<file path="src/rtl/lookup_req_arbiter_pkg.sv">
// lookup_req_arbiter_pkg: shared path-data layout, error-bit indices and arbiter state type
package lookup_req_arbiter_pkg;
    localparam int PATH_W       = 144;
    localparam int NH_MAC_W     = 48;
    localparam int NH_QP_W      = 16;
    localparam int NH_PORT_W    = 16;
    localparam int NH_IP_W      = 32;
    localparam int OUT_QP_W     = 16;
    localparam int OUT_PORT_W   = 16;
    localparam int NH_MAC_LSB   = 0;
    localparam int NH_QP_LSB    = NH_MAC_LSB + NH_MAC_W;
    localparam int NH_PORT_LSB  = NH_QP_LSB + NH_QP_W;
    localparam int NH_IP_LSB    = NH_PORT_LSB + NH_PORT_W;
    localparam int OUT_QP_LSB   = NH_IP_LSB + NH_IP_W;
    localparam int OUT_PORT_LSB = OUT_QP_LSB + OUT_QP_W;
    localparam int ERR_SPURIOUS = 0;
    localparam int ERR_TIMEOUT  = 1;
    typedef enum logic {HOLD, RUN} arb_state_t;
endpackage

</file>
<file path="src/rtl/lookup_req_arbiter_if.sv">
// lookup_req_arbiter_if: requester-side and lookup-side handshake bundle of the arbiter
interface lookup_req_arbiter_if
    import lookup_req_arbiter_pkg::*;
#(
    parameter int NUM_REQ = 4
);
    logic [NUM_REQ-1:0]   req_valid;
    logic [NUM_REQ-1:0]   req_ready;
    logic [4*NUM_REQ-1:0] req_src_sw;
    logic [6*NUM_REQ-1:0] req_dst_host;
    logic                 lk_req_valid;
    logic [3:0]           lk_src_sw;
    logic [5:0]           lk_dst_host;
    logic                 lk_resp_valid;
    logic                 lk_path_valid;
    logic [PATH_W-1:0]    lk_path_data;
    logic [NUM_REQ-1:0]   rsp_valid;
    logic                 rsp_path_valid;
    logic [PATH_W-1:0]    rsp_path_data;
    modport slave (
        input  req_valid, req_src_sw, req_dst_host, lk_resp_valid, lk_path_valid, lk_path_data,
        output req_ready, lk_req_valid, lk_src_sw, lk_dst_host, rsp_valid, rsp_path_valid, rsp_path_data
    );
    modport master (
        output req_valid, req_src_sw, req_dst_host, lk_resp_valid, lk_path_valid, lk_path_data,
        input  req_ready, lk_req_valid, lk_src_sw, lk_dst_host, rsp_valid, rsp_path_valid, rsp_path_data
    );
endinterface

</file>
<file path="src/rtl/lookup_req_arbiter_tag.sv">
// lookup_tag_fifo: in-order FIFO of requester tags for outstanding lookups, count-based full/empty
module lookup_tag_fifo #(
    parameter int DEPTH = 8,
    parameter int W     = 2
) (
    input  logic                     clk,
    input  logic                     rst_n,
    input  logic                     flush,
    input  logic                     push,
    input  logic [W-1:0]             din,
    input  logic                     pop,
    output logic [W-1:0]             head,
    output logic [$clog2(DEPTH):0]   count,
    output logic                     empty,
    output logic                     full
);
    localparam int AW = $clog2(DEPTH);
    logic [W-1:0]  mem [DEPTH];
    logic [AW-1:0] wp, rp;
    logic          wr, rd;
    assign empty = count == '0;
    assign full  = count == (AW+1)'(DEPTH);
    assign wr    = push && !full;
    assign rd    = pop && !empty;
    assign head  = mem[rp];
    // pointers wrap naturally; the count alone decides full and empty
    always_ff @(posedge clk or negedge rst_n) begin
        if (!rst_n) begin
            wp    <= '0;
            rp    <= '0;
            count <= '0;
        end else if (flush) begin
            wp    <= '0;
            rp    <= '0;
            count <= '0;
        end else begin
            wp    <= wr ? wp + 1'b1 : wp;
            rp    <= rd ? rp + 1'b1 : rp;
            count <= count + (AW+1)'(wr) - (AW+1)'(rd);
        end
    end
    // tag storage, no reset needed since reads are qualified by the count
    always_ff @(posedge clk) begin
        if (wr) mem[wp] <= din;
    end
endmodule

</file>
<file path="src/rtl/lookup_req_arbiter.sv">
// lookup_req_arbiter: round-robin sharing of the lookup port with in-order response routing (optional watchdog: LOOKUP_ARB_TIMEOUT_EN)
module lookup_req_arbiter
    import lookup_req_arbiter_pkg::*;
#(
    parameter int NUM_REQ     = 4,
    parameter int TAG_DEPTH   = 8,
    parameter int TIMEOUT_CYC = 64
) (
    input  logic                       clk,
    input  logic                       rst_n,
    input  logic                       system_ready,
    lookup_req_arbiter_if.slave        rif,
    output logic [$clog2(TAG_DEPTH):0] outstanding,
    output logic [1:0]                 err_sticky
);
    localparam int TW = $clog2(NUM_REQ);
    arb_state_t    state;
    logic [TW-1:0] ptr, win, head;
    logic          hit, grant_en, push, pop, spur, flush, empty, full;
    // first valid requester after the last grant, wrapping at NUM_REQ-1
    always_comb begin
        win = '0;
        hit = 1'b0;
        for (int k = 1; k <= NUM_REQ; k++) begin
            if (!hit && rif.req_valid[(int'(ptr) + k) % NUM_REQ]) begin
                hit = 1'b1;
                win = TW'((int'(ptr) + k) % NUM_REQ);
            end
        end
    end
    assign grant_en      = state == RUN && system_ready && !full && !flush;
    assign rif.req_ready = (grant_en && hit) ? NUM_REQ'(1) << win : '0;
    assign push          = |rif.req_ready;
    assign pop           = rif.lk_resp_valid && !empty && !flush;
    assign spur          = rif.lk_resp_valid && (empty || flush);
    lookup_tag_fifo #(.DEPTH(TAG_DEPTH), .W(TW)) u_tags (
        .clk   (clk),
        .rst_n (rst_n),
        .flush (flush),
        .push  (push),
        .din   (win),
        .pop   (pop),
        .head  (head),
        .count (outstanding),
        .empty (empty),
        .full  (full)
    );
`ifdef LOOKUP_ARB_TIMEOUT_EN
    localparam int CW = $clog2(TIMEOUT_CYC + 1);
    logic [CW-1:0] tmo;
    assign flush = tmo == CW'(TIMEOUT_CYC);
    // watchdog counts silent cycles while lookups are in flight
    always_ff @(posedge clk or negedge rst_n) begin
        if (!rst_n) tmo <= '0;
        else        tmo <= (outstanding != '0 && !rif.lk_resp_valid && !flush) ? tmo + 1'b1 : '0;
    end
`else
    assign flush = 1'b0;
`endif
    // state, round-robin pointer, registered lookup request/response and sticky errors
    always_ff @(posedge clk or negedge rst_n) begin
        if (!rst_n) begin
            state              <= HOLD;
            ptr                <= TW'(NUM_REQ - 1);
            rif.lk_req_valid   <= 1'b0;
            rif.lk_src_sw      <= '0;
            rif.lk_dst_host    <= '0;
            rif.rsp_valid      <= '0;
            rif.rsp_path_valid <= 1'b0;
            rif.rsp_path_data  <= '0;
            err_sticky         <= '0;
        end else begin
            state                   <= system_ready ? RUN : HOLD;
            ptr                     <= push ? win : ptr;
            rif.lk_req_valid        <= push;
            rif.lk_src_sw           <= push ? rif.req_src_sw[int'(win)*4 +: 4] : rif.lk_src_sw;
            rif.lk_dst_host         <= push ? rif.req_dst_host[int'(win)*6 +: 6] : rif.lk_dst_host;
            rif.rsp_valid           <= pop ? NUM_REQ'(1) << head : '0;
            rif.rsp_path_valid      <= pop && rif.lk_path_valid;
            rif.rsp_path_data       <= pop ? rif.lk_path_data : rif.rsp_path_data;
            err_sticky[ERR_SPURIOUS] <= err_sticky[ERR_SPURIOUS] | spur;
            err_sticky[ERR_TIMEOUT]  <= err_sticky[ERR_TIMEOUT] | flush;
        end
    end
endmodule

</file>
<file path="src/flat_wrapper.sv">
// flat-port wrapper written by rule: the top's interface ports become plain ports
module lookup_req_arbiter_flat import lookup_req_arbiter_pkg::*;
#(
    parameter int NUM_REQ     = 4,
    parameter int TAG_DEPTH   = 8,
    parameter int TIMEOUT_CYC = 64
)
  (clk, rst_n, system_ready, outstanding, err_sticky, rif_req_valid, rif_req_src_sw, rif_req_dst_host, rif_lk_resp_valid, rif_lk_path_valid, rif_lk_path_data, rif_req_ready, rif_lk_req_valid, rif_lk_src_sw, rif_lk_dst_host, rif_rsp_valid, rif_rsp_path_valid, rif_rsp_path_data);
  lookup_req_arbiter_if #(.NUM_REQ(NUM_REQ)) rif_i ();
  input  logic clk;
  input  logic rst_n;
  input  logic system_ready;
  output logic [$clog2(TAG_DEPTH):0] outstanding;
  output logic [1:0] err_sticky;
  input wire logic [$bits(rif_i.req_valid)-1:0] rif_req_valid;
  input wire logic [$bits(rif_i.req_src_sw)-1:0] rif_req_src_sw;
  input wire logic [$bits(rif_i.req_dst_host)-1:0] rif_req_dst_host;
  input wire logic [$bits(rif_i.lk_resp_valid)-1:0] rif_lk_resp_valid;
  input wire logic [$bits(rif_i.lk_path_valid)-1:0] rif_lk_path_valid;
  input wire logic [$bits(rif_i.lk_path_data)-1:0] rif_lk_path_data;
  output wire logic [$bits(rif_i.req_ready)-1:0] rif_req_ready;
  output wire logic [$bits(rif_i.lk_req_valid)-1:0] rif_lk_req_valid;
  output wire logic [$bits(rif_i.lk_src_sw)-1:0] rif_lk_src_sw;
  output wire logic [$bits(rif_i.lk_dst_host)-1:0] rif_lk_dst_host;
  output wire logic [$bits(rif_i.rsp_valid)-1:0] rif_rsp_valid;
  output wire logic [$bits(rif_i.rsp_path_valid)-1:0] rif_rsp_path_valid;
  output wire logic [$bits(rif_i.rsp_path_data)-1:0] rif_rsp_path_data;
  assign rif_i.req_valid = rif_req_valid;
  assign rif_i.req_src_sw = rif_req_src_sw;
  assign rif_i.req_dst_host = rif_req_dst_host;
  assign rif_i.lk_resp_valid = rif_lk_resp_valid;
  assign rif_i.lk_path_valid = rif_lk_path_valid;
  assign rif_i.lk_path_data = rif_lk_path_data;
  assign rif_req_ready = rif_i.req_ready;
  assign rif_lk_req_valid = rif_i.lk_req_valid;
  assign rif_lk_src_sw = rif_i.lk_src_sw;
  assign rif_lk_dst_host = rif_i.lk_dst_host;
  assign rif_rsp_valid = rif_i.rsp_valid;
  assign rif_rsp_path_valid = rif_i.rsp_path_valid;
  assign rif_rsp_path_data = rif_i.rsp_path_data;
  lookup_req_arbiter #(.NUM_REQ(NUM_REQ), .TAG_DEPTH(TAG_DEPTH), .TIMEOUT_CYC(TIMEOUT_CYC)) u_core (.clk(clk), .rst_n(rst_n), .system_ready(system_ready), .rif(rif_i), .outstanding(outstanding), .err_sticky(err_sticky));
endmodule
</file>
<file path="config.mk">
export PLATFORM = asap7
export DESIGN_NAME = lookup_req_arbiter_flat
export DESIGN_NICKNAME = d
export VERILOG_FILES = /design/src/rtl/lookup_req_arbiter_pkg.sv /design/src/rtl/lookup_req_arbiter_if.sv /design/src/rtl/lookup_req_arbiter_tag.sv /design/src/rtl/lookup_req_arbiter.sv /design/src/flat_wrapper.sv
export SDC_FILE = /design/constraint.sdc
export NUM_CORES = 1
export LEC_CHECK = 0
export ABC_CLOCK_PERIOD_IN_PS = 310
export BUFFER_PORTS_ARGS = -buffer_cell BUFx2_ASAP7_75t_R
export CORE_MARGIN = 1
export CORE_UTILIZATION = 45
export CORNER = BC
export DETAILED_ROUTE_END_ITERATION = 10
export HOLD_SLACK_MARGIN = 15.0
export PLACE_DENSITY_LB_ADDON = 0.12
export SYNTH_ARGS = -nofsm -noshare
export SYNTH_HDL_FRONTEND = slang
export SYNTH_SLANG_ARGS = --single-unit
</file>
<file path="constraint.sdc">
# times in ps, capacitances in fF
create_clock -name clk -period 310 [get_ports clk]
set_input_delay 31 -clock clk [delete_from_list [all_inputs] [get_ports clk]]
set_output_delay 31 -clock clk [all_outputs]
set_load 5 [all_outputs]
</file>
==> results.md, run 1 <==
- The overall track demand over capacity in global routing is 0.116.
- The layout cell share with drive strength beyond 1 is 0.607.
- The leftover overflow at the end of global routing is 0.
- The number of hold violations in the final report was 0.
- The cell type contributing the most total cell area after synthesis is DFFASRHQNx1_ASAP7_75t_R.
- The worst setup skew after layout is approximately 5.4 ps.
- STA classifies the critical path endpoint as a flop.
- In the routed design, unresolved DRC markers number 0.
- The number of sinks on the clock net is 190.
- In this run the horizontal extent of the chip is around 19 µm.
- The synthesized cell area is 128 µm².
- The count of nets left with antenna violations once routing finished came out at 0.
- Summed over all failing endpoints, the final setup total negative slack is 0 ps.
- The flow ran to the end, and the final reports show no timing, DRC or antenna violations.
- The shortest period the worst path allows is 305 ps.
- The die covers 355 µm².
- The first detailed-routing pass took 4 iterations.
- Detailed routing placed a total of around 2100 µm of wire on M3.
- Setup violations remaining at the end of the flow were counted as 0.
- The core region is around 280 µm².
- The average wire length per cell after detail routing is between 1.5 and 2 µm.
- The net count of the finished layout is ~2.2k.
- The tool flagged a number of max-cap violations equal to 0.
- The min-delay analysis places its worst path in the category in2reg.
- The maximum vdd drop is around 7.6 mV.
- In the synthesized netlist the async set-or-reset flop fraction comes to 0.916.
- The combined flip-flop and latch cell area is just over 70 µm².
- The overall power consumption is approximately 4.2 mW.
- Synthesis handed over a netlist of between 900 and 1k instances.
- For the worst setup path, the data required time is 370 ps.
- The first global-routing pass estimated approximately 5400 µm of wire.
- The total routed wirelength is roughly 4200 µm.
- The worst setup path is launched from a flop.
- The number of buffers created by CTS is 17.
- For this run, the slowest stage of the critical path takes ~51 ps.
- The highest attainable clock frequency is 3280 MHz.
- The count of buffers inserted at the top-level ports is 361.
- The classification of the worst setup path is reg2reg.
- The buffer count from post-CTS setup fixing is 0.
- The synthesis warning total is 1.
- Headroom to the max-slew limit came out at 0.0849.
- The clock edge transition at the registers on the reported setup and hold paths is roughly 15 ps.
- Counting the fill cells in the layout gives around 1.2k.
- The number of antenna diodes in the final layout is 0.
- The transition time at the pin with the least slew margin is 293 ps.
- The pin count of the biggest net entering global routing is 149.
- Of the post-synthesis cell area, the dominant cell type holds 0.516.
- The via count of the routed design is around 13k.
- The initial utilization of the core area, before any placement, comes to 0.454.
- The clock root buffer is BUFx4_ASAP7_75t_R.
- The number of DRC violations after detailed-routing iteration 0 is 234.
- The wire length on M2 is around 1200 µm.
- After detailed routing, the M4 layer carries just over 500 µm of wire.
- In this run, post-CTS repair resized a total of 0 instances.
- The count of distinct cell types in the synthesized netlist is 32.
- The layout overhead on the synthesized area is 68.4%.
- The clock network latency to the later pin of the worst-skew pair is around 66 ps.
- Hold is met by ~16 ps.
- The clock tree from TritonCTS is done.
- In this run, synthesis produced a sequential element count of 190.
- The final number of max-transition violations was 0.
- In the final layout, the multi-input gates occupy 45.2 µm².
- The number of global-route vias before repair is 10.9k.
- The average instance area after synthesis is between 0.1 and 0.15 µm².
- The placed wire-length estimate is around 2300 µm.
- The leakage power total is 110 nW.
- Dividing the final minimum period by the clock period gives 0.982.
- The cell with the biggest individual delay on the critical path is DFFASRHQNx1_ASAP7_75t_R.
- After floorplanning, the core was divided into 62 placement rows.
- In this run the power density over the cells is 19500 nW/µm².
- In this run the number of H-tree levels came out at 4.
- The leading cell type by number of instances after synthesis is INVx1_ASAP7_75t_R.
- The signal on the critical path passes through AND3x1 -> NAND2x1 -> AND2x4 -> BUFx24 -> AO21x1 -> BUFx2.
- In the synthesized netlist, the cells that appear most often are INVx1_ASAP7_75t_R, DFFASRHQNx1_ASAP7_75t_R, AND2x2_ASAP7_75t_R.
- The worst-case clock buffer depth is 2.
- Setup repair after global routing left no endpoint under its margin.
- For this run, the register share of the synthesized area comes to 0.553.
- The number of hold buffers added after cts is 314.
- At the end of routability-driven placement, the weighted congestion stood at 0.573.
- The via density per instance is roughly 6.0.
- The arrival time at the worst endpoint is roughly 360 ps.
- For this run, the leading register cell type out of synthesis is DFFASRHQNx1_ASAP7_75t_R.
- 363 I/O pins were placed.
- The height of the die is roughly 19 µm.
- The maximum fanout count along the critical path is around 150.
- By area the synthesized netlist is led by DFFASRHQNx1_ASAP7_75t_R, AND2x2_ASAP7_75t_R, AO21x1_ASAP7_75t_R, INVx1_ASAP7_75t_R, DFFHQNx1_ASAP7_75t_R.
worst paths after layout:
path,from,to,slack [ps],depth (start not counted)
worst max-delay path,u_core.u_tags.count[0]$_DFF_PN0_,u_core.rif.rsp_path_data[138]$_DFFE_PN0P_,5,6
worst min-delay path,rif_lk_path_data[19],u_core.rif.rsp_path_data[19]$_DFFE_PN0P_,16,5
worst max register to register,u_core.u_tags.count[0]$_DFF_PN0_,u_core.rif.rsp_path_data[138]$_DFFE_PN0P_,5,6
worst min register to register,u_core.err_sticky[0]$_DFF_PN0_,u_core.err_sticky[0]$_DFF_PN0_,38,1
max in group asynchronous,rst_n,u_core.rif.rsp_path_data[47]$_DFFE_PN0P_,223,5
min in group asynchronous,rst_n,u_core.rif.rsp_path_data[26]$_DFFE_PN0P_,25,5
kinds of logic (layout without fill, tap and decap cells):
group | count (synthesis) | count (layout) | synth area share
fa+ha+maj | 1 | 1 | 0.00160
simple gates | 261 | 261 | 0.185
xor+xnor | 10 | 10 | 0.0126
compound gates | 208 | 208 | 0.154
flops | 190 | 190 | 0.553
other cells | 2 | 175 | 0.000685
buf+inv | 236 | 1222 | 0.0927
cell usage in the layout (no fill, tap or decap), drive strengths merged, types with 8 or more instances in the layout:
| cell type | count |
|---|---|
| BUF | 1021 |
| INV | 198 |
| DFFASRHQN | 174 |
| TIEHI | 174 |
| AND2 | 162 |
| AO21 | 156 |
| NAND2 | 28 |
| OA21 | 21 |
| OA211 | 19 |
| DFFHQN | 16 |
| AND3 | 15 |
| AND4 | 14 |
| NOR2 | 11 |
| OR4 | 10 |
| XNOR2 | 8 |
registers in the layout (all words and copies together), names as in the netlist:
register / count
u_core.err_sticky: 1
u_core.ptr: 2
u_core.rif.lk_dst_host: 6
u_core.rif.lk_req_valid: 1
u_core.rif.lk_src_sw: 4
u_core.rif.rsp_path_data: 144
u_core.rif.rsp_path_valid: 1
u_core.rif.rsp_valid: 4
u_core.state: 1
u_core.u_tags.count: 4
u_core.u_tags.mem: 16
u_core.u_tags.rp: 3
u_core.u_tags.wp: 3
layout make-up:
class | count | share of cell area
well taps | 124 | 0.0168
flip-flops and latches | 190 | 0.328
clock buffers | 19 | 0.0182
repair buffers | 1002 | 0.343
clock inverters | 13 | 0.00888
inverters | 188 | 0.0384
tie cells | 175 | 0.0356
multi-input cells | 480 | 0.210
stage by stage:
stage               std cells  area (µm²)   util  worst slack, ps
finish                   2191         215  0.765             5.46
global route             2191         215  0.765             1.57
CTS                      1874         192  0.683             12.5
detailed placement       1528         163  0.581             67.3
global placement         1528         163  0.581             71.5
floorplan                1081         135      -             72.7
worst max-delay path: cells and delay by family, from the launching register on:
kind                   cells  cell delay, ps
AND/OR/NAND/NOR            3              74
flip-flops                 1              51
AO/OA/AOI/OAI              1              44
buffers and inverters      2              38
power breakdown:
part	leakage (nW)	internal, mW	switching [mW]
combinational	82.7	1.01	1.07
sequential	22.5	1.19	0.151
clock	4.76	0.387	0.382
total	110	2.59	1.61
layer usage:
| layer | share of wire | up-vias | track usage |
|---|---|---|---|
| M1 | - | 4949 | - |
| M2 | 0.30 | 6841 | 0.248 |
| M3 | 0.52 | 1178 | 0.234 |
| M4 | 0.12 | 274 | 0.0421 |
| M5 | 0.061 | 2 | 0.0464 |
| M6 | 0 | 2 | 0 |
| M7 | 0.00096 | - | 0.00142 |
Note: power is estimated with default switching activity, not from simulation.
==> inputs of run 2 (changes only) <==
- CORE_UTILIZATION: 45 -> 51
==> results.md, run 2 (synthesis results as in run 1) <==
- The total M3 wirelength after detailed routing is between 2000 and 2500 µm.
- The wire length on M2 is 1230 µm.
- The row count is 58.
- Entering global routing, the biggest net connects 94 pins.
- Clock latency on the worst-skew pair, taken at its later pin, is 64 ps.
- The initial utilization of the core area, before any placement, comes to 0.517.
- The number of global-route vias before repair is 11.2k.
- The final number of max-transition violations was 0.
- The number of I/O pins is ~360.
- Including well taps, the total number of placed cells is between 1.5k and 2k.
- The number of hold violations in the final report came to 0.
- The multi-input combinational cell area is 45.2 µm².
- The count of buffers added on input and output ports is about 360.
- Of all nets on the critical path, the largest fanout is 21.
- Across the run, the number of max-cap violations was 0.
- The overall track demand over capacity in global routing is 0.132.
- At the pin with the least slew margin, the transition time is about 140 ps.
- The relative slew slack is 0.558.
- The cell with the biggest individual delay on the critical path is DFFASRHQNx1_ASAP7_75t_R.
- The flow ran to the end, and the final reports show no timing, DRC or antenna violations.
- At the end of routability-driven placement, the weighted congestion stood at around 0.6.
- The number of flip-flops in the largest register is about 140.
- The total number of H-tree levels is 4.
- For this run the aggregate overflow at the end of global routing stands at 0.
- From left edge to right edge, the die measures 17.8 µm.
- By startpoint and endpoint, the worst setup path is classified as reg2out.
- Dividing the detail-routed wire length by the instance count gives 2.07 µm.
- In the detailed route, the total length drawn on M4 is a little under 600 µm.
- The number of diodes added for antenna fixing is 0.
- The number of DRC violations after detailed-routing iteration 0 is 313.
- After floorplanning, the core was sized to cover between 200 and 250 µm².
- The buffer count from post-CTS setup fixing is 0.
- In this run the deepest clock path goes through 2 buffers.
- The layout cell share with drive strength beyond 1 is 0.604.
- The most common cell after layout, fill and taps aside is BUFx2_ASAP7_75t_R.
- The largest registers in the layout are u_core.rif.rsp_path_data x144, u_core.u_tags.mem x16, u_core.rif.lk_dst_host x6.
- The post-route DRC violation count is 0.
- The floorplan die area is 318 µm².
- Setup repair after global routing left no endpoint under its margin.
- The critical path goes through OA211x2 -> OAI21x1 -> NOR2x1 -> BUFx2.
- The final worst-path cycle share is 0.949.
- The final layout contains routed wiring with a total length of roughly 4500 µm.
- Measured along the y axis, the die boundary spans 17.8 µm.
- After detailed routing, the number of vias per cell comes to 6.34.
- Counting buffers and inverters, the worst setup path is 4 cells deep.
- The net count of the finished layout is about 2.2k.
- Summed over all cells, the static leakage comes to around 110 nW.
- In the layout the commonest cells are BUFx2_ASAP7_75t_R, INVx1_ASAP7_75t_R, DFFASRHQNx1_ASAP7_75t_R, TIEHIx1_ASAP7_75t_R, AND2x2_ASAP7_75t_R.
- In this run the power density over the cells is 19700 nW/µm².
- The maximum vdd drop is between 7 and 8 mV.
- The number of hold buffers added after cts is ~310.
- The element type at the critical path start is a flop.
- On the critical path the largest part of the delay comes from compound AO/OA/AOI/OAI gates.
- The layout overhead on the synthesized area is 67.5%.
- The placed wire-length estimate is roughly 2300 µm.
- The global-route wire length before repair is about 5500 µm.
- The worst setup path is captured at a primary output.
- The number of cells traversed by the worst hold path is 5.
- The final number of setup-violating endpoints is 0.
- The clock edge transition at the registers on the reported setup and hold paths is roughly 15 ps.
- In this run, post-CTS repair resized a total of 0 instances.
- The number of nets still failing antenna checks after routing is 0.
- The slack of the worst reg-to-reg path is ~51 ps.
- The worst setup skew after layout is between 4 and 5 ps.
- The final cell count without fillers is about 2.2k.
- The largest stage delay on the critical path is around 60 ps.
- The number of buffers created by CTS is 17.
- For the worst setup path, the data required time is ~280 ps.
- The first detailed-routing pass took 4 iterations.
- Counting flops per register, the top entry is u_core.rif.rsp_path_data.
- Adding up every negative setup slack in the final design gives 0 ps.
- In this run the clock root is driven by a BUFx4_ASAP7_75t_R.
- The routed layout has 13.7k vias.
- After filler insertion, the fill cell instance count of the layout stands at 812.
- The clock drives 190 sinks.
- The depth of the worst register-to-register path is 7.
- The combined flip-flop and latch cell area is 70.6 µm².
- The number of buffers and inverters on the critical path is 1.
- The arrival time at the worst endpoint is approximately 260 ps.
- In this run the worst hold path is classified as in2reg.
- After layout, the minimum clock period comes to a little under 300 ps.
- TritonCTS built the clock tree.
- The highest attainable clock frequency is approximately 3400 MHz.
-- run 2: final timing paths --
path                                                        from                                       end
worst max register to register  u_core.u_tags.count[2]$_DFF_PN0_     u_core.rif.lk_dst_host[2]$_DFFE_PN0P_
min in group asynchronous                                  rst_n     u_core.rif.lk_dst_host[4]$_DFFE_PN0P_
worst min-delay path                        rif_lk_path_data[18]  u_core.rif.rsp_path_data[18]$_DFFE_PN0P_
worst min register to register    u_core.err_sticky[0]$_DFF_PN0_            u_core.err_sticky[0]$_DFF_PN0_
max in group asynchronous                                  rst_n  u_core.rif.rsp_path_data[97]$_DFFE_PN0P_
worst max-delay path                   u_core.ptr[1]$_DFFE_PN1P_                          rif_req_ready[0]
-- run 2: layout make-up --
| cell class | count | area share |
|---|---|---|
| Clock inverter | 12 | 0.0115 |
| Tap cell | 116 | 0.0158 |
| Inverter | 188 | 0.0386 |
| Sequential cell | 190 | 0.330 |
| Clock buffer | 19 | 0.0181 |
| Tie cell | 175 | 0.0358 |
| Timing Repair Buffer | 986 | 0.339 |
| Multi-Input combinational cell | 480 | 0.212 |
-- run 2: worst register-to-register path, stage by stage (launching register included) --
cell	delay, ps
DFFASRHQNx1_ASAP7_75t_R	50
AND3x1_ASAP7_75t_R	35
NAND2x1_ASAP7_75t_R	29
NAND2x2_ASAP7_75t_R	32
INVx3_ASAP7_75t_R	28
OA211x2_ASAP7_75t_R	40
OR4x1_ASAP7_75t_R	25
BUFx2_ASAP7_75t_R	14
-- run 2: routing by layer --
layer	GRT usage	vias up	share of wire
M1	-	4916	-
M2	0.268	7133	0.27
M3	0.283	1381	0.53
M4	0.0437	303	0.13
M5	0.0548	8	0.066
M6	0	2	0.0011
M7	0	-	0.00022
-- run 2: power breakdown --
group          total, mW  internal, mW  switching [mW]
registers           1.35          1.19           0.156
logic               2.09         0.999            1.09
clock network      0.783         0.387           0.397
-- run 2: per-stage QoR --
| step | utilization | cell area (µm²) | hold slack, ps | power [mW] | setup slack [ps] |
|---|---|---|---|---|---|
| global route | 0.866 | 214 | 14.5 | 4.32 | 5.06 |
| floorplan | - | 135 | 5.21 | 2.67 | 72.7 |
| detailed placement | 0.660 | 163 | 35.5 | 3.06 | 69.4 |
| global placement | 0.660 | 163 | 35.3 | 3.05 | 72.0 |
| finish | 0.866 | 214 | 17.5 | 4.22 | 15.8 |
| CTS | 0.777 | 192 | -21.0 | 4.00 | 15.0 |
==> inputs of run 3 (changes only) <==
- PLACE_DENSITY: not set -> 0.84
- PLACE_DENSITY_LB_ADDON: 0.12 -> not set
==> results.md, run 3 (synthesis results as in run 1) <==
- After detailed routing, the average wire length per cell comes to approximately 2.5 µm.
- The final worst-path cycle share is 0.956.
- The number of nets still failing antenna checks after routing is 0.
- At the end of the flow, the number of nets in the layout was between 2k and 2.5k.
- Post-CTS repair changed the size of 0 cells.
- At the pin with the least slew margin, the transition time is between 150 and 200 ps.
- The count of buffers inserted at the top-level ports is around 360.
- The number of hold violations in the final report is 0.
- Across all hold checks on the routed design, the worst slack comes to 11.6 ps.
- The path category of the worst min-delay check is in2async.
- Summing over every cut layer, the via total after detailed routing is around 14k.
- The layout overhead on the synthesized area is 63.8%.
- After detailed routing, the number of remaining DRC violations is 0.
- The nature of the critical path endpoint is a primary output.
- The number of sinks on the clock net is 190.
- The core region is approximately 250 µm².
- The number of buffers created by CTS is 17.
- Pin placement for this block handled around 360 I/O pins.
- The number of diodes added for antenna fixing is 0.
- The maximum vdd drop is between 8 and 9 mV.
- The number of flip-flops in the largest register is approximately 140.
- Setup violations remaining at the end of the flow were counted as 0.
- The placed wire-length estimate is around 2400 µm.
- At the end of the flow the core is filled with cells to 0.847.
- The leakage power total is between 100 and 150 nW.
- Counting along the longest clock path gives a buffer depth of 2.
- The top cell types in the final layout, fill and taps aside, are BUFx2_ASAP7_75t_R, INVx1_ASAP7_75t_R, DFFASRHQNx1_ASAP7_75t_R, TIEHIx1_ASAP7_75t_R, AND2x2_ASAP7_75t_R.
- The number of global-route vias before repair is between 10k and 15k.
- The largest registers in the layout are u_core.rif.rsp_path_data x144, u_core.u_tags.mem x16, u_core.rif.lk_dst_host x6.
- The worst pin sits at a relative slew slack of 0.509.
- Setup repair after global routing left no endpoint under its margin.
- The shortest period the worst path allows is about 300 ps.
- The register with the most flip-flops is u_core.rif.rsp_path_data.
- The clock edge transition at the registers on the reported setup and hold paths is 16 ps.
- The depth of the worst register-to-register path is 6.
- STA puts the critical path data arrival time at between 200 and 300 ps.
- The later pin in the worst-skew pair is clocked with a latency of about 65 ps.
- The classification of the worst setup path is reg2out.
- The pre-antenna-repair detailed-routing pass consisted of 4 iterations.
- The final number of max-transition violations is 0.
- The library cell used most frequently in the layout, excluding fill and tap cells, is BUFx2_ASAP7_75t_R.
- The worst setup skew after layout is 5.17 ps.
- The largest stage delay on the critical path is about 61 ps.
- Adding up every negative setup slack in the final design gives 0 ps.
- At the end of routability-driven placement, the weighted congestion stood at about 0.56.
- The total number of H-tree levels is 4.
- For this configuration, the core starts out at a cell density of 0.517.
- The pin count of the biggest net entering global routing is 88.
- From left edge to right edge, the die measures about 18 µm.
- The clock root buffer is BUFx4_ASAP7_75t_R.
- The clock tree from TritonCTS is done.
- Power spread over the standard cell area amounts to between 20000 and 25000 nW/µm².
- The number of DRC violations after detailed-routing iteration 0 is between 400 and 500.
- The count of maximum capacitance violations is 0.
- The critical path required time is between 200 and 300 ps.
- After floorplanning, the core was divided into between 50 and 60 placement rows.
- Static timing analysis puts the maximum clock frequency at 3370 MHz.
- The leftover overflow at the end of global routing is 0.
- The floorplan step set the die height to between 15 and 20 µm.
- The critical path goes through OA211x2 -> OAI21x1 -> NOR2x1 -> BUFx2.
- The global-route wire length before repair is ~6200 µm.
- The cell with the biggest individual delay on the critical path is DFFASRHQNx1_ASAP7_75t_R.
- The die covers 318 µm².
- Of the cells placed in the final design, the portion with a size suffix greater than 1 is 0.592.
- In the routed layout, each cell is associated on average with a via count of 6.72.
- In this run the worst path has a maximum fanout of 21.
- The run finished with clean final reports.
- The total routed wirelength is about 5200 µm.
- In the global route stage, overall resource usage came out at 0.154.
- The worst setup path is launched from a flop.
## run 3: final timing paths
path / startpoint / to / slack (ps)
worst max-delay path: u_core.ptr[1]$_DFFE_PN1P_ / rif_req_ready[0] / 14
worst min register to register: u_core.err_sticky[0]$_DFF_PN0_ / u_core.err_sticky[0]$_DFF_PN0_ / 38
worst max register to register: u_core.u_tags.count[1]$_DFF_PN0_ / u_core.rif.rsp_path_data[134]$_DFFE_PN0P_ / 37
worst min-delay path: rst_n / u_core.rif.rsp_path_data[74]$_DFFE_PN0P_ / 12
min in group clk: rif_lk_path_data[20] / u_core.rif.rsp_path_data[20]$_DFFE_PN0P_ / 15
max in group asynchronous: rst_n / u_core.rif.rsp_path_data[5]$_DFFE_PN0P_ / 208
## run 3: per-stage QoR
step                      std cells  cell area (µm²)  setup WS (ps)  total power [mW]
after CTS                      1864              192           16.0              3.96
after detailed placement       1521              163           67.3              3.06
after floorplan                1081              135           72.7              2.67
after global routing           2104              209           7.11              4.28
final                          2104              209           13.7              4.21
after global placement         1521              163           72.8              3.05
## run 3: final cells by class
| cell class | count | area [µm²] |
|---|---|---|
| Inverter | 188 | 8.25 |
| Clock inverter | 14 | 2.93 |
| Sequential cell | 190 | 70.6 |
| Tie cell | 175 | 7.65 |
| Multi-Input combinational cell | 480 | 45.2 |
| Fill cell | 840 | 37.7 |
| Clock buffer | 18 | 3.44 |
| Tap cell | 116 | 3.38 |
| Timing Repair Buffer | 923 | 67.7 |
## run 3: what timing repair did
item,in CTS,in global routing
hold endpoints to repair,213,158
setup buffers,0,0
hold buffers,311,240
endpoints found under the setup margin,0,0
## run 3: report_power, final
group          leakage, nW  total (mW)  internal [mW]  switching (mW)
Sequential            22.5        1.36           1.19           0.165
Combinational         78.8        2.10          0.980            1.12
Clock                 4.42       0.750          0.346           0.405
Total                  106        4.21           2.52            1.69
## run 3: worst max-delay path: cells and delay by family (launching register included)
kind | cells | cell delay (ps)
simple gates | 1 | 20
flops | 1 | 61
buf+inv | 1 | 24
compound gates | 2 | 92
## run 3: routing by layer
layer,vias to the layer above,GRT usage,wire length (µm)
M2,7008,0.306,1260
M5,6,0.0557,335
M4,357,0.0649,991
M3,1968,0.329,2590
M7,-,0,5
M1,4791,-,-
M6,4,0,1
